Note: the PDK is modified. The flow below ran on IHP SG13G2 with a modified .lib file, in which the cells' delays, pin capacitances and power were randomly rescaled. The results are therefore not those of the original IHP SG13G2. The other PDK files (.lef, .gds, wire RC) are unchanged.

`src/rtl/fp_pkg.sv`:
```
// fp_pkg: shared state encoding and default parameters for the FP multiplier scheduler.
package fp_pkg;
   typedef enum logic [1:0] {IDLE, ISSUE, WAIT, RESP} state_t;
   localparam int SIZE_DEF = 32;
   localparam int N_REQ_DEF = 4;
   localparam int TIMEOUT_DEF = 255;
endpackage

```
`src/rtl/rr_arbiter.sv`:
```
// rr_arbiter: combinational round-robin pick, priority starting just after the last grant.
module rr_arbiter #(
   parameter int N_REQ = fp_pkg::N_REQ_DEF,
   localparam int IW = $clog2(N_REQ)
) (
   input  logic [N_REQ-1:0] req,
   input  logic [IW-1:0]    last,
   output logic [N_REQ-1:0] grant,
   output logic [IW-1:0]    idx,
   output logic             any
);
   always_comb begin
      logic [IW-1:0] k;
      k = '0;
      idx = '0;
      // walk from farthest to nearest so the nearest valid requester wins
      for (int i = N_REQ; i >= 1; i--) begin
         k = IW'((int'(last) + i) % N_REQ);
         if (req[k]) idx = k;
      end
      any = |req;
      grant = any ? N_REQ'(1) << idx : '0;
   end
endmodule

```
`src/rtl/fp_mul_scheduler.sv`:
```
// fp_mul_scheduler: serialises N_REQ requesters onto one FP multiplier with
// round-robin grant, operand hold, done/timeout capture and response handshake.
module fp_mul_scheduler
   import fp_pkg::*;
#(
   parameter int SIZE = SIZE_DEF,
   parameter int N_REQ = N_REQ_DEF,
   parameter int TIMEOUT = TIMEOUT_DEF,
   localparam int IW = $clog2(N_REQ),
   localparam int CW = $clog2(TIMEOUT + 1)
) (
   input  logic                  i_clk,
   input  logic                  i_rst_n,
   input  logic [N_REQ-1:0]      i_req_valid,
   input  logic [N_REQ*SIZE-1:0] i_req_a,
   input  logic [N_REQ*SIZE-1:0] i_req_b,
   output logic [N_REQ-1:0]      o_req_ready,
   output logic                  o_mul_start,
   output logic [SIZE-1:0]       o_mul_a,
   output logic [SIZE-1:0]       o_mul_b,
   input  logic [SIZE-1:0]       i_mul_result,
   input  logic                  i_mul_done,
   output logic                  o_rsp_valid,
   output logic [IW-1:0]         o_rsp_id,
   output logic [SIZE-1:0]       o_rsp_result,
   output logic                  o_rsp_err,
   input  logic                  i_rsp_ready,
   output logic                  o_busy
);
   state_t           state, state_n;
   logic [IW-1:0]    last_grant, gnt_idx;
   logic [N_REQ-1:0] gnt;
   logic             any_req, tmo;
   logic [CW-1:0]    cnt;

   rr_arbiter #(.N_REQ(N_REQ)) u_arb (
      .req(i_req_valid), .last(last_grant), .grant(gnt), .idx(gnt_idx), .any(any_req)
   );

   // counter holds the number of completed WAIT cycles, so this is the last allowed one
   assign tmo = cnt == CW'(TIMEOUT - 1);

   always_comb begin
      state_n = (state == IDLE)  ? (any_req ? ISSUE : IDLE) :
                (state == ISSUE) ? WAIT :
                (state == WAIT)  ? ((i_mul_done || tmo) ? RESP : WAIT) :
                (i_rsp_ready ? IDLE : RESP);
      o_req_ready = (state == IDLE && i_rst_n) ? gnt : '0;
      o_mul_start = state == ISSUE;
      o_rsp_valid = state == RESP;
      o_busy = state != IDLE;
   end

   always_ff @(posedge i_clk or negedge i_rst_n)
      if (!i_rst_n) begin
         state <= IDLE;
         last_grant <= IW'(N_REQ - 1);
         cnt <= '0;
         o_mul_a <= '0;
         o_mul_b <= '0;
         o_rsp_id <= '0;
         o_rsp_result <= '0;
         o_rsp_err <= '0;
      end else begin
         state <= state_n;
         cnt <= (state == WAIT) ? cnt + CW'(1) : '0;
         if (state == IDLE && any_req) begin
            o_mul_a <= i_req_a[int'(gnt_idx)*SIZE +: SIZE];
            o_mul_b <= i_req_b[int'(gnt_idx)*SIZE +: SIZE];
            o_rsp_id <= gnt_idx;
         end
         if (state == WAIT && (i_mul_done || tmo)) begin
            o_rsp_result <= i_mul_done ? i_mul_result : '0;
            o_rsp_err <= !i_mul_done;
         end
         if (state == RESP && i_rsp_ready) last_grant <= o_rsp_id;
      end
endmodule
```
`config.mk`:
```
export PLATFORM = ihp-sg13g2
export DESIGN_NAME = fp_mul_scheduler
export DESIGN_NICKNAME = d
export VERILOG_FILES = /design/src/rtl/fp_pkg.sv /design/src/rtl/rr_arbiter.sv /design/src/rtl/fp_mul_scheduler.sv
export SDC_FILE = /design/constraint.sdc
export NUM_CORES = 1
export LEC_CHECK = 0
export BUFFER_PORTS_ARGS = -buffer_cell sg13g2_buf_2
export CORE_MARGIN = 18
export CORE_UTILIZATION = 45
export DETAILED_ROUTE_END_ITERATION = 8
export LIB_FILES = /design/modified/sg13g2_stdcell_typ_1p20V_25C.lib
export PLACE_DENSITY = 0.81
export SKIP_LAST_GASP = 1
export SLEW_MARGIN = 20
export SYNTH_ARGS = -nofsm -noshare
export SYNTH_HDL_FRONTEND = slang
export SYNTH_HIERARCHICAL = 1
export SYNTH_SLANG_ARGS = --single-unit
```
`constraint.sdc`:
```
create_clock -name i_clk -period 2.6 [get_ports i_clk]
set_clock_uncertainty 0.05 [all_clocks]
set_input_delay 0.13 -clock i_clk [delete_from_list [all_inputs] [get_ports i_clk]]
set_output_delay 0.13 -clock i_clk [all_outputs]
set_load 0.01 [all_outputs]
```
`ihp-sg13g2_excerpts/config.mk`:
```
# Excerpt of ihp-sg13g2/config.mk
# The design's config.mk overrides what is set with ?=.
export DONT_USE_CELLS += \
sg13g2_lgcp_1 \
sg13g2_sighold \
sg13g2_slgcp_1 \
sg13g2_dfrbp_2
export IO_PLACER_V ?= Metal2
export IO_PLACER_H ?= Metal3
export MIN_ROUTING_LAYER    ?= Metal2
export MAX_ROUTING_LAYER    ?= Metal5
```
`ihp-sg13g2_excerpts/tech.lef`:
```
# Excerpt of ihp-sg13g2/lef/sg13g2_tech.lef
LAYER Metal1
  TYPE ROUTING ;
  DIRECTION HORIZONTAL ;
  PITCH 0.42 ;
  WIDTH 0.16 ;
END Metal1
LAYER Metal2
  TYPE ROUTING ;
  DIRECTION VERTICAL ;
  PITCH 0.48 ;
  WIDTH 0.20 ;
END Metal2
LAYER Metal3
  TYPE ROUTING ;
  DIRECTION HORIZONTAL ;
  PITCH 0.42 ;
  WIDTH 0.20 ;
END Metal3
LAYER Metal4
  TYPE ROUTING ;
  DIRECTION VERTICAL ;
  PITCH 0.48 ;
  WIDTH 0.20 ;
END Metal4
LAYER Metal5
  TYPE ROUTING ;
  DIRECTION HORIZONTAL ;
  PITCH 0.42 ;
  WIDTH 0.20 ;
END Metal5
# Excerpt of ihp-sg13g2/lef/sg13g2_stdcell.lef
SITE CoreSite
  CLASS CORE ;
  SIZE 0.48 BY 3.78 ;
END CoreSite
```
`ihp-sg13g2_excerpts/setRC.tcl`:
```
# Excerpt of ihp-sg13g2/setRC.tcl
# kohm/um and pF/um, for estimates until the routed wires are extracted.
set_layer_rc -layer Metal2 -resistance 2.53519E-03 -capacitance 1.69121E-04
set_layer_rc -layer Metal3 -resistance 1.54329E-03 -capacitance 1.82832E-04
set_layer_rc -layer Metal4 -resistance 6.31424E-04 -capacitance 1.66454E-04
set_layer_rc -layer Metal5 -resistance 6.84051E-04 -capacitance 8.57431E-05
set_wire_rc -signal -resistance 2.07259E-03 -capacitance 1.73072E-04
set_wire_rc -clock -resistance 2.48603E-03 -capacitance 1.44812E-04
```
`ihp-sg13g2_excerpts/modified/cells.lib`:
```
/* modified .lib (not the original values) */
/* An excerpt, not the whole library; the values are the modified ones that the flow read. Cells:
   for some kinds of gate, the type with the most total area after synthesis of run 1. It also
   covers part of the worst setup path after synthesis of run 1. Some of that path's arcs have their
   delay table, with only the index points near the path's slews and loads. Where several tables fit
   an arc's edges, the slowest sets its delay; tables that set no delay on this path are left out.
   The other tables are samples, cut to their first index points. Other cells, attributes and tables
   are omitted. */
/* /design/modified/sg13g2_stdcell_typ_1p20V_25C.lib (modified) */
library (sg13g2_stdcell_typ_1p20V_25C) {
  delay_model : table_lookup;
  capacitive_load_unit (1,pf);
  leakage_power_unit : "1pW";
  time_unit : "1ns";
  voltage_unit : "1V";
  nom_voltage : 1.2;
  power_lut_template (POWER_7x7ds1) {
    variable_1 : input_transition_time;
    variable_2 : total_output_net_capacitance;
  }
  lu_table_template (TIMING_DELAY_7x7ds1) {
    variable_1 : input_net_transition;
    variable_2 : total_output_net_capacitance;
  }
  power_lut_template (passive_POWER_7x1ds1) {
    variable_1 : input_transition_time;
  }
  cell (sg13g2_a21oi_1) {
    area : 9.072;
    cell_leakage_power : 103.029;
    pin (Y) {
      direction : "output";
      function : "!((A1*A2)+B1)";
    }
    pin (A1) {
      direction : "input";
      capacitance : 0.00343587;
      rise_capacitance : 0.00340395;
      fall_capacitance : 0.00346779;
    }
    pin (A2) {
      direction : "input";
      capacitance : 0.00347642;
      rise_capacitance : 0.00352923;
      fall_capacitance : 0.0034236;
    }
    pin (B1) {
      direction : "input";
      capacitance : 0.00328125;
      rise_capacitance : 0.00336163;
      fall_capacitance : 0.00320088;
    }
  }
  cell (sg13g2_a221oi_1) {
    area : 14.5152;
    pin (Y) {
      direction : "output";
      function : "!((A1*A2)+(B1*B2)+C1)";
      timing () {
        related_pin : "A2";
        timing_sense : negative_unate;
        timing_type : combinational;
        when : "(A1 * B1 * !B2 * !C1)";
        cell_rise (TIMING_DELAY_7x7ds1) {
          index_1 ("0.0186, 0.0966");
          index_2 ("0.001, 0.0234, 0.039");
          values ( \
            "0.204028, 0.54744, 0.783475", \
            "0.256087, 0.601661, 0.838053" \
          );
        }
      }
    }
    pin (A1) {
      direction : "input";
      capacitance : 0.00338187;
      rise_capacitance : 0.00335302;
      fall_capacitance : 0.00341071;
    }
    pin (A2) {
      direction : "input";
      capacitance : 0.00342282;
      rise_capacitance : 0.00347787;
      fall_capacitance : 0.00336778;
    }
    pin (B1) {
      direction : "input";
      capacitance : 0.00333396;
      rise_capacitance : 0.00332448;
      fall_capacitance : 0.00334345;
    }
    pin (B2) {
      direction : "input";
      capacitance : 0.00344347;
      rise_capacitance : 0.00351718;
      fall_capacitance : 0.00336977;
    }
    pin (C1) {
      direction : "input";
      capacitance : 0.00325573;
      rise_capacitance : 0.00334404;
      fall_capacitance : 0.00316741;
    }
  }
  cell (sg13g2_and2_1) {
    area : 9.072;
    cell_leakage_power : 213.296;
    pin (X) {
      direction : "output";
      function : "(A*B)";
      timing () {
        related_pin : "A";
        timing_sense : positive_unate;
        timing_type : combinational;
        cell_rise (TIMING_DELAY_7x7ds1) {
          index_1 ("0.0186, 0.0966");
          index_2 ("0.001, 0.0234");
          values ( \
            "0.100109, 0.203974", \
            "0.148716, 0.25405" \
          );
        }
      }
    }
    pin (A) {
      direction : "input";
      capacitance : 0.0022883;
      rise_capacitance : 0.00228993;
      fall_capacitance : 0.00228667;
    }
    pin (B) {
      direction : "input";
      capacitance : 0.00228251;
      rise_capacitance : 0.00233055;
      fall_capacitance : 0.00223447;
    }
  }
  cell (sg13g2_buf_2) {
    area : 9.072;
    pin (X) {
      direction : "output";
      function : "A";
      timing () {
        related_pin : "A";
        timing_sense : positive_unate;
        timing_type : combinational;
        cell_rise (TIMING_DELAY_7x7ds1) {
          index_1 ("0.174, 0.3294");
          index_2 ("0.001, 0.0468");
          values ( \
            "0.167181, 0.270409", \
            "0.216965, 0.326198" \
          );
        }
      }
    }
    pin (A) {
      direction : "input";
      capacitance : 0.00324788;
      rise_capacitance : 0.00330212;
      fall_capacitance : 0.00319364;
    }
  }
  cell (sg13g2_buf_8) {
    area : 23.5872;
    cell_leakage_power : 658.056;
    pin (X) {
      direction : "output";
      function : "A";
    }
    pin (A) {
      direction : "input";
      capacitance : 0.0106216;
      rise_capacitance : 0.010799;
      fall_capacitance : 0.0104442;
    }
  }
  cell (sg13g2_dfrbpq_1) {
    area : 48.9888;
    cell_leakage_power : 668.776;
    pin (Q) {
      direction : "output";
      function : "IQ";
      timing () {
        related_pin : "CLK";
        timing_sense : non_unate;
        timing_type : rising_edge;
        cell_rise (TIMING_DELAY_7x7ds1) {
          index_1 ("0.0186, 0.0966, 0.174");
          index_2 ("0.001, 0.0234");
          values ( \
            "0.187574, 0.265867", \
            "0.23266, 0.311642", \
            "0.263462, 0.3423" \
          );
        }
      }
    }
    pin (CLK) {
      direction : "input";
      capacitance : 0.0025758;
      rise_capacitance : 0.0027615;
      fall_capacitance : 0.00235916;
      internal_power () {
        rise_power (passive_POWER_7x1ds1) {
          index_1 ("0.0186, 0.0966");
          values ( \
            "0.00972118, 0.00938124" \
          );
        }
      }
    }
    pin (D) {
      direction : "input";
      capacitance : 0.00132025;
      rise_capacitance : 0.00131086;
      fall_capacitance : 0.00132964;
    }
    pin (RESET_B) {
      direction : "input";
      capacitance : 0.00473059;
      rise_capacitance : 0.00473983;
      fall_capacitance : 0.00472289;
    }
    ff (IQ,IQN) {
      clear : "RESET_B'";
      clocked_on : "CLK";
      next_state : "D";
    }
  }
  cell (sg13g2_inv_1) {
    area : 5.4432;
    cell_leakage_power : 81.9042;
    pin (Y) {
      direction : "output";
      function : "!(A)";
      timing () {
        related_pin : "A";
        timing_sense : negative_unate;
        timing_type : combinational;
        cell_fall (TIMING_DELAY_7x7ds1) {
          index_1 ("0.0186, 0.0966, 0.174");
          index_2 ("0.0234, 0.039");
          values ( \
            "0.101007, 0.149251", \
            "0.16499, 0.217675", \
            "0.212653, 0.274641" \
          );
        }
      }
    }
    pin (A) {
      direction : "input";
      capacitance : 0.00312552;
      rise_capacitance : 0.00318193;
      fall_capacitance : 0.00306912;
    }
  }
  cell (sg13g2_mux4_1) {
    area : 38.1024;
    cell_leakage_power : 739.31;
    pin (X) {
      direction : "output";
      function : "(A0*(!S0*!S1))+(A1*(S0*!S1))+(A2*(!S0*S1))+(A3*(S0*S1))";
      timing () {
        related_pin : "S1";
        timing_sense : negative_unate;
        timing_type : combinational;
        when : "(A0 * !A2 * !S0)";
        cell_fall (TIMING_DELAY_7x7ds1) {
          index_1 ("0.3294, 0.6408");
          index_2 ("0.001, 0.0234, 0.039");
          values ( \
            "0.26702, 0.374979, 0.428745", \
            "0.325761, 0.433504, 0.487684" \
          );
        }
      }
      internal_power () {
        related_pin : "S1";
        rise_power (POWER_7x7ds1) {
          index_1 ("0.0186, 0.0966");
          index_2 ("0.001, 0.0234");
          values ( \
            "0.00959305, 0.00997901", \
            "0.00997153, 0.010439" \
          );
        }
      }
    }
    pin (A0) {
      direction : "input";
      capacitance : 0.00306064;
      rise_capacitance : 0.00310847;
      fall_capacitance : 0.00301281;
    }
    pin (A1) {
      direction : "input";
      capacitance : 0.00303571;
      rise_capacitance : 0.00308061;
      fall_capacitance : 0.00299083;
    }
    pin (A2) {
      direction : "input";
      capacitance : 0.00305916;
      rise_capacitance : 0.00310508;
      fall_capacitance : 0.00301323;
    }
    pin (A3) {
      direction : "input";
      capacitance : 0.00312709;
      rise_capacitance : 0.00317173;
      fall_capacitance : 0.00308244;
    }
    pin (S0) {
      direction : "input";
      capacitance : 0.00907366;
      rise_capacitance : 0.0108137;
      fall_capacitance : 0.00733359;
    }
    pin (S1) {
      direction : "input";
      capacitance : 0.00551985;
      rise_capacitance : 0.00558063;
      fall_capacitance : 0.00545908;
    }
  }
  cell (sg13g2_nand2_1) {
    area : 7.2576;
    cell_leakage_power : 108.869;
    pin (Y) {
      direction : "output";
      function : "!(A*B)";
      timing () {
        related_pin : "A";
        timing_sense : negative_unate;
        timing_type : combinational;
        cell_rise (TIMING_DELAY_7x7ds1) {
          index_1 ("0.0186, 0.0966, 0.174");
          index_2 ("0.001, 0.0234, 0.039");
          values ( \
            "0.0245354, 0.0938091, 0.140504", \
            "0.047202, 0.139874, 0.188234", \
            "0.0585136, 0.176373, 0.230509" \
          );
        }
      }
      internal_power () {
        related_pin : "B";
        rise_power (POWER_7x7ds1) {
          index_1 ("0.0186, 0.0966");
          index_2 ("0.001, 0.0234, 0.039");
          values ( \
            "0.00128516, 0.00138236, 0.0013661", \
            "0.00118465, 0.00129268, 0.0012961" \
          );
        }
      }
    }
    pin (A) {
      direction : "input";
      capacitance : 0.00378057;
      rise_capacitance : 0.00383521;
      fall_capacitance : 0.00372593;
    }
    pin (B) {
      direction : "input";
      capacitance : 0.00390134;
      rise_capacitance : 0.0040558;
      fall_capacitance : 0.00374686;
    }
  }
  cell (sg13g2_nor2_1) {
    area : 7.2576;
    cell_leakage_power : 110.288;
    pin (Y) {
      direction : "output";
      function : "!(A+B)";
      timing () {
        related_pin : "A";
        timing_sense : negative_unate;
        timing_type : combinational;
        cell_rise (TIMING_DELAY_7x7ds1) {
          index_1 ("0.0186, 0.0966, 0.174");
          index_2 ("0.001, 0.0234");
          values ( \
            "0.0662777, 0.273209", \
            "0.103665, 0.322383", \
            "0.123979, 0.36529" \
          );
        }
      }
    }
    pin (A) {
      direction : "input";
      capacitance : 0.00419614;
      rise_capacitance : 0.00415681;
      fall_capacitance : 0.00423547;
    }
    pin (B) {
      direction : "input";
      capacitance : 0.0040283;
      rise_capacitance : 0.00413002;
      fall_capacitance : 0.00392657;
    }
  }
  cell (sg13g2_o21ai_1) {
    area : 9.072;
    cell_leakage_power : 110.177;
    pin (Y) {
      direction : "output";
      function : "!((A1+A2)*B1)";
      timing () {
        related_pin : "B1";
        timing_sense : negative_unate;
        timing_type : combinational;
        when : "(!A1 * A2)";
        cell_rise (TIMING_DELAY_7x7ds1) {
          index_1 ("0.0186, 0.0966, 0.174");
          index_2 ("0.001, 0.0234");
          values ( \
            "0.0395791, 0.156833", \
            "0.0754879, 0.222357", \
            "0.0943936, 0.27701" \
          );
        }
        cell_fall (TIMING_DELAY_7x7ds1) {
          index_1 ("0.0966, 0.174, 0.3294");
          index_2 ("0.001, 0.0234");
          values ( \
            "0.0774912, 0.249007", \
            "0.0941583, 0.299974", \
            "0.115483, 0.378566" \
          );
        }
      }
    }
    pin (A1) {
      direction : "input";
      capacitance : 0.00333783;
      rise_capacitance : 0.00342954;
      fall_capacitance : 0.00324613;
    }
    pin (A2) {
      direction : "input";
      capacitance : 0.00330719;
      rise_capacitance : 0.00349226;
      fall_capacitance : 0.00312212;
    }
    pin (B1) {
      direction : "input";
      capacitance : 0.00317753;
      rise_capacitance : 0.00326662;
      fall_capacitance : 0.00308844;
    }
  }
  cell (sg13g2_or2_1) {
    area : 9.072;
    cell_leakage_power : 87.3202;
    pin (X) {
      direction : "output";
      function : "(A+B)";
      timing () {
        related_pin : "A";
        timing_sense : positive_unate;
        timing_type : combinational;
        cell_rise (TIMING_DELAY_7x7ds1) {
          index_1 ("0.0186, 0.0966");
          index_2 ("0.001, 0.0234, 0.039");
          values ( \
            "0.0772224, 0.167607, 0.22711", \
            "0.128137, 0.219238, 0.278814" \
          );
        }
      }
    }
    pin (A) {
      direction : "input";
      capacitance : 0.00323406;
      rise_capacitance : 0.00322168;
      fall_capacitance : 0.00324643;
    }
    pin (B) {
      direction : "input";
      capacitance : 0.00300923;
      rise_capacitance : 0.00307714;
      fall_capacitance : 0.0029413;
    }
  }
  cell (sg13g2_xnor2_1) {
    area : 14.5152;
    cell_leakage_power : 225.93;
    pin (Y) {
      direction : "output";
      function : "!(A^B)";
      timing () {
        related_pin : "A";
        timing_sense : non_unate;
        timing_type : combinational;
        cell_rise (TIMING_DELAY_7x7ds1) {
          index_1 ("0.0186, 0.0966, 0.174");
          index_2 ("0.001, 0.0234");
          values ( \
            "0.0625555, 0.214377", \
            "0.0942285, 0.25137", \
            "0.113904, 0.283322" \
          );
        }
      }
    }
    pin (A) {
      direction : "input";
      capacitance : 0.00562179;
      rise_capacitance : 0.00565498;
      fall_capacitance : 0.0055886;
    }
    pin (B) {
      direction : "input";
      capacitance : 0.00508831;
      rise_capacitance : 0.00510961;
      fall_capacitance : 0.00506701;
    }
  }
}
```
(results with the modified .lib)
* Use of the excerpt's cells after synthesis of run 1
** Instances and area
- dfrbpq_1 :: count 111, area 5437.8 sq um
- mux4_1 :: count 64, area 2438.6 sq um
- nand2_1 :: count 76, area 551.6 sq um
- o21ai_1 :: count 40, area 362.9 sq um
- buf_8 :: count 7, area 165.1 sq um
- nor2_1 :: count 12, area 87.1 sq um
- xnor2_1 :: count 5, area 72.6 sq um
- inv_1 :: count 13, area 70.8 sq um
- and2_1 :: count 7, area 63.5 sq um
- a21oi_1 :: count 6, area 54.4 sq um
- buf_2 :: count 6, area 54.4 sq um
- a221oi_1 :: count 2, area 29.0 sq um
- or2_1 :: count 1, area 9.1 sq um
- types not in the excerpt (16) :: count 112, area 1796.2 sq um
- total :: count 462, area 11193.0 sq um

* Worst setup path after synthesis of run 1, arc by arc
No wires, ideal clock.
** Launch
- Path kind :: register to register
- Launch clock arrival :: 0.0000 ns
** Arc by arc
- dfrbpq_1 :: pins CLK to Q, edges rise to rise, input transition 0.0000 ns, fanout 2, output load 0.0070 pF, cell delay 0.1978 ns, output arrival 0.1978 ns
- inv_1 :: pins A to Y, edges rise to fall, input transition 0.0483 ns, fanout 8, output load 0.0266 pF, cell delay 0.1356 ns, output arrival 0.3334 ns
- o21ai_1 :: pins B1 to Y, edges fall to rise, input transition 0.1254 ns, fanout 1, output load 0.0033 pF, cell delay 0.0987 ns, output arrival 0.4321 ns
- o21ai_1 :: pins B1 to Y, edges rise to fall, input transition 0.1023 ns, fanout 1, output load 0.0034 pF, cell delay 0.0971 ns, output arrival 0.5293 ns
- a221oi_1 :: pins A2 to Y, edges fall to rise, input transition 0.0714 ns, fanout 2, output load 0.0062 pF, cell delay 0.3185 ns, output arrival 0.8477 ns
- buf_2 :: pins A to X, edges rise to rise, input transition 0.2528 ns, fanout 10, output load 0.0421 pF, cell delay 0.2878 ns, output arrival 1.1356 ns
- buf_1 :: pins A to X, edges rise to rise, input transition 0.1399 ns, fanout 10, output load 0.0558 pF, cell delay 0.3574 ns, output arrival 1.4930 ns
- mux4_1 :: pins S1 to X, edges rise to fall, input transition 0.3333 ns, fanout 1, output load 0.0030 pF, cell delay 0.2774 ns, output arrival 1.7705 ns
- mux2_1 :: pins A0 to X, edges fall to fall, input transition 0.0614 ns, fanout 1, output load 0.0013 pF, cell delay 0.1596 ns, output arrival 1.9300 ns
** End of the path
- Arrival time :: 1.9300 ns
- Data required time :: 2.3986 ns
- Slack :: 0.4686 ns

(results with the modified .lib)
==> results.cfg, run 1 <==
[outcome]
status = finished, violations left
violations = max-fanout violations

[power_and_ir_drop]
switching_share = 0.280
ir_worst_vdd_v = 0.00755
internal_power_mw = 5.71
power_density_mw_per_mm2 = 489
power.switching_mw = 2.23
p_leak_nw = 888
seqPwrFrac = 0.416
p_comb_frac = 0.440
clockPowerShare = 0.144

[place]
hpwl_um = 27600
place_congestion = 0.679
io_buffers = 401

[global_route]
grt_pass1_wl_um = 47300
grtUsageTotal = 0.114
grt_antenna_before_repair = 0
grt_max_degree = 17
grt_pass1_vias = 6014
gr-total-overflow = 0

[yosys]
synth.yosys.seq_area_share = 0.486
syn_inst = 462
yosys-top-cells-area = dfrbpq_1 (49%), mux4_1 (22%), mux2_1 (11%), nand2_1 (4.9%), o21ai_1 (3.2%)
syn_area_mm2 = 0.0112
ys_ff_latch = 111
yosysTopAreaCellShare = 0.486
synth_cell_types = 29
yosysWarnings = 4
synth_fp_nets = 758
syn_area_per_cell_um2 = 24.2
yosys.area.top_type = dfrbpq_1

[cells_and_area]
final_common_cell = buf_2
final_util = 0.666
fillers = 1095
areaGrowthSynthToFinish_pct = 45.1
n_antenna_cell = 0
layout-drive-gt1-share = 0.469
layout_common_cells = buf_2 (414), dfrbpq_1 (111), nand2_1 (76)
fin_nets = 1246

[worst_setup_path]
cp_max_fo = 8
timing.critical_path.buf_inv = 4
critical_path_arrival_ns = 2.75
crit_required_ns = 2.90
slowest_stage = o21ai_1
critical_path_class = flop to flop
critPathLaunchType = flop
cp_common_cell = buf_8
crit_family = buffers and inverters
critPathCaptureType = flop
worst_path_largest_cell_delay_ns = 0.36
crit_chain = inv_1 -> nand2b_1 -> a21oi_1 -> o21ai_1 -> buf_8 -> buf_4 -> buf_8 -> mux4_1 -> mux2_1

[die]
rows = 41
dieArea_mm2 = 0.0375
initial_core_util = 0.459
design.core.area_mm2 = 0.0244
die_w_um = 194
io_pins = 402
dieHeight_um = 194
tap_cells = 0

[clocking]
cts_inserted_buffers = 17
clock_path_buffers = 2
htree_levels = 4
cts_tree = done
clk_latency_ns = 0.49
cts.sinks = 111
path_clk_slew_ns = 0.05
root_buffer = buf_8

[sta]
drv_fanout = 1
worstMarginPinSlew_ns = 0.359
post-route-period-util = 0.944
slew_headroom = 0.857
rsz0062_at_grt = no
fin_crit_ns = 2.45
final.setup.tns_ns = 0
setup_viol = 0
final_max_slew_viol_count = 0
fmax_mhz = 408
hold_violations = 0

[detailed_routing]
drc = 0
ant_nets = 0
drt_iter0_drc = 282
first_pass_iters = 4
wl_per_cell_um = 35.5
viasPerCell = 5.93
wirelength_um = 33700
routed-via-count = 5623

[run]
cap_violations = 0

[min_path]
hold_class = input pin to flop
==> layer usage <==
metal / global-route usage / wire length (um) / up-vias
Metal1: - / - / 2838
Metal2: 0.274 / 17200 / 2638
Metal4: 0.00225 / 805 / 4
Metal5: 0 / 14 / -
Metal3: 0.190 / 15700 / 143
==> metrics by stage <==
step | total power [mW] | hold slack, ns | cells | setup WS, ns | instance area, um2
5_1_grt | 8.28 | 0.0409 | 949 | 0.00152 | 16200
3_3_place_gp | 6.70 | 0.300 | 895 | 0.163 | 14900
4_1_cts | 7.94 | 0.0483 | 947 | 0.0473 | 16200
6_report | 7.93 | 0.0682 | 949 | 0.146 | 16200
3_5_place_dp | 6.77 | 0.304 | 895 | 0.0363 | 14900
2_1_floorplan | 5.75 | 0.194 | 462 | 0.469 | 11200
==> cells in the mapped netlist <==
cell type / n
nor2_1: 12
nand2b_2: 1
a21o_1: 2
dfrbpq_1: 111
buf_2: 6
buf_8: 7
buf_16: 3
nand2_1: 76
mux4_1: 64
nand2b_1: 1
and4_1: 1
xor2_1: 2
nor3_1: 1
nand4_1: 2
a21oi_1: 6
nor2_2: 2
or2_1: 1
a221oi_1: 2
a21oi_2: 1
o21ai_1: 40
buf_1: 13
nor2b_1: 4
buf_4: 6
inv_1: 13
mux2_1: 68
a22oi_1: 2
and2_1: 7
xnor2_1: 5
nand3_1: 3
==> worst paths after layout <==
kind,startpoint,end,slack (ns),depth (start not counted)
worst max-delay path,last_grant[1],o_mul_b[8],0.15,9
worst min-delay path,i_mul_done,state[0],0.07,4
worst max register to register,last_grant[1],o_mul_b[8],0.15,9
worst min register to register,last_grant[0],last_grant[0],0.32,2
max in group asynchronous,i_rst_n,o_rsp_result[25],1.08,5
min in group asynchronous,i_rst_n,o_mul_a[8],0.47,2
==> timing repair <==
| item | CTS | global route |
|---|---|---|
| setup buffers | 0 | 2 |
| resized for setup | 0 | 3 |
| setup endpoints to repair | 0 | 17 |
| hold buffers | 34 | 0 |
| hold endpoints to repair | 37 | 0 |
==> worst reg2reg max path, delay by kind of cell (launching register included) <==
kind	cells	stage delay (ns)
buf+inv	4	0.87
simple gates	1	0.14
compound gates	2	0.51
flops	1	0.23
mux	2	0.51
==> power by group through the flow <==
stage	logic, mW	registers (mW)	clock network [mW]
floorplan	2.34	3.41	0
global placement	3.39	3.31	0
detailed placement	3.45	3.33	0
CTS	3.47	3.30	1.17
global route	3.70	3.36	1.22
finish	3.49	3.30	1.14
==> cell families (layout without fill, tap and decap cells) <==
kind of cell              Yosys count  count (layout)  share of synthesized area
muxes                             132             132                      0.328
DFF                               111             111                      0.486
and+or+nand+nor                   111             111                     0.0773
AOI/OAI and AO/OA                  53              53                     0.0454
buffers and inverters              48             535                     0.0543
xor gates and xnor gates            7               7                    0.00908
==> registers in the layout (all words and copies together), names as in the netlist <==
name and count:
o_rsp_err 1, o_mul_a 32, state 2, cnt 8
o_rsp_id 2, last_grant 2, o_rsp_result 32, o_mul_b 32
==> final cells by class <==
cell class              instances  area (um2)  area share
clock buffers                  18         757      0.0466
inverters                      13        70.8     0.00436
multi-input cells             303        5150       0.317
flip-flops and latches        111        5440       0.335
repair buffers                504        4830       0.297
(Power assumes the default switching activity.)
==> inputs of run 2 (changes only) <==
--- a/config.mk
+++ b/config.mk
@@ -5,12 +5,15 @@
 export SDC_FILE = /design/constraint.sdc
 export NUM_CORES = 1
 export LEC_CHECK = 0
+export ABC_AREA = 1
 export BUFFER_PORTS_ARGS = -buffer_cell sg13g2_buf_2
+export CELL_PAD_IN_SITES_DETAIL_PLACEMENT = 2
+export CELL_PAD_IN_SITES_GLOBAL_PLACEMENT = 2
 export CORE_MARGIN = 18
-export CORE_UTILIZATION = 45
+export CORE_UTILIZATION = 28
 export DETAILED_ROUTE_END_ITERATION = 8
 export LIB_FILES = /design/modified/sg13g2_stdcell_typ_1p20V_25C.lib
-export PLACE_DENSITY = 0.81
+export PLACE_DENSITY_LB_ADDON = 0.1
 export SKIP_LAST_GASP = 1
 export SLEW_MARGIN = 20
 export SYNTH_ARGS = -nofsm -noshare
(results with the modified .lib)
==> results.cfg, run 2 <==
[worst_setup_path]
r2r-start = last_grant[0]
cp_max_fo = 8
critical_path_class = flop to flop
critPathLaunchType = flop
critical_path_arrival_ns = 2.75
crit_required_ns = 2.91
crit_start = last_grant[0]
critPathCaptureType = flop

[die]
design.core.area_mm2 = 0.0487
dieHeight_um = 259
io_pins = 402
dieArea_mm2 = 0.0669
initial_core_util = 0.285
tap_cells = 0
rows = 58
die_w_um = 259

[cells_and_area]
areaGrowthSynthToFinish_pct = 57.5
layout-drive-gt1-share = 0.283
n_antenna_cell = 0
layout.cells.non_filler = 1758
layout_common_cells = buf_2 (426), nand2_1 (279), nand2b_1 (203), dlygate4sd3_1 (203), nand3_1 (188)
reg_top3 = o_mul_a x32, o_mul_b x32, o_rsp_result x32
final_common_cell = buf_2
design_area_mm2 = 0.0218
fin_nets = 2055

[yosys]
ys_ff_latch = 111
syn_area_mm2 = 0.0139
synth_ff_type = dfrbpq_1
yosys-top-cells-area = dfrbpq_1 (39%), nand2_1 (15%), nand2b_1 (13%), nand3_1 (12%), buf_8 (4.9%)
yosys.area.top_type = dfrbpq_1
synth.yosys.seq_area_share = 0.392
synth_fp_nets = 1352
yosysTopAreaCellShare = 0.392
syn_area_per_cell_um2 = 13.1
synth_most_common_cell = nand2_1
synth_cell_types = 21
syn_inst = 1056
synth_commonest_cells = nand2_1 (287), nand2b_1 (203), nand3_1 (188)
yosysWarnings = 4

[sta]
post-route-period-util = 0.940
rsz0062_at_grt = yes
setup_ws_ns = 0.156
drv_fanout = 1
fmax_mhz = 409
setup_viol = 0
slew_headroom = 0.846
final_max_slew_viol_count = 0
hold_violations = 0
worstMarginPinSlew_ns = 0.387
fin_crit_ns = 2.44

[global_route]
grt_antenna_before_repair = 0
grtUsageTotal = 0.113
grt_max_degree = 17
grt_pass1_vias = 10800
gr-total-overflow = 0
grt_pass1_wl_um = 84300

[min_path]
min_from = i_req_a[71]
hold_class = input pin to flop

[outcome]
status = finished, violations left
violations = max-fanout violations

[detailed_routing]
first_pass_iters = 4
routed-via-count = 9492
wirelength_um = 58100
ant_nets = 0
drc = 0
drt_iter0_drc = 483
wl_per_cell_um = 33.0
viasPerCell = 5.40

[place]
io_buffers = 401
post-place-ws_ns = 0.0655
placed_cell_area_mm2 = 0.0176
placed_cells = 1532
hpwl_um = 42200
place_congestion = 0.599

[clocking]
clock_path_buffers = 2
root_buffer = buf_8
path_clk_slew_ns = 0.05
clk_latency_ns = 0.51
cts_inserted_buffers = 17
htree_levels = 4
cts.sinks = 111
cts_tree = done

[run]
cap_violations = 0
## run 2: changes by cell type after synthesis, sizes merged, moves of 4 or more
cell,change
o21ai,+30
nand2b,+201
a21oi,-7
and2,-7
nor2b,-4
xnor2,-4
mux2,-68
inv,+67
buf,+38
nand3,+185
mux4,-64
nor2,+16
nand2,+220
## run 2: metal layers
metal | vias to the layer above | routed length [um] | global-route usage
Metal1 | 4818 | - | -
Metal2 | 4535 | 33600 | 0.298
Metal3 | 139 | 23400 | 0.166
Metal4 | 0 | 1110 | 0.000711
Metal5 | - | 0 | 0
## run 2: layout make-up
cell class	count	area (um2)
timing repair buffer	757	8450
fill	3375	26900
inverter	80	523
multi-input combinational	792	6680
clock buffer	18	757
sequential	111	5440
## run 2: kinds of logic (layout without fill, tap and decap cells)
group           count (synthesis)  count (layout)  synth area share
compound gates                 70              70            0.0458
flops                         111             111             0.392
simple gates                  720             720             0.432
xor+xnor                        2               2           0.00209
buf+inv                       153             855             0.129
## run 2: path summary, 6_finish.rpt
kind | to | cells after the start | slack [ns]
worst min register to register | o_rsp_result[29] | 2 | 0.31
max in group asynchronous | o_rsp_result[1] | 4 | 1.56
min in group asynchronous | o_mul_b[31] | 2 | 0.10
worst min-delay path | o_mul_a[7] | 5 | 0.02
worst max-delay path | o_mul_a[27] | 15 | 0.16
worst max register to register | o_mul_a[27] | 15 | 0.16
## run 2: stage by stage
step / hold WS (ns) / utilization / setup TNS, ns
floorplan: 0.196 / - / 0
global placement: 0.291 / 0.360 / 0
detailed placement: 0.298 / 0.360 / 0
CTS: 0.0000114 / 0.444 / 0
global route: 0.00212 / 0.448 / -0.234
finish: 0.0153 / 0.448 / 0
## run 2: repair_timing
action                                  in CTS  in global routing
hold buffers                               202                  1
endpoints found under the setup margin       4                 19
setup buffers                                2                  3
hold endpoints to repair                    91                  1
pin swaps                                    4                  5
gates resized for setup                      8                 26
## run 2: worst max-delay path, stage by stage (launching register included)
cell and delay [ns]:
dfrbpq_2 0.28, inv_8 0.08, xnor2_1 0.18, nand2_1 0.11, nand2_1 0.09, inv_2 0.07, nand3_1 0.14, nand2_2 0.09
buf_1 0.18, buf_8 0.18, buf_1 0.29, buf_1 0.22, nand2_1 0.07, o21ai_1 0.08, nand3_1 0.12, nand3_1 0.07
Power of run 2 is not shown: default switching activity piles up to over one toggle a cycle in this logic, so the estimate is an artifact.
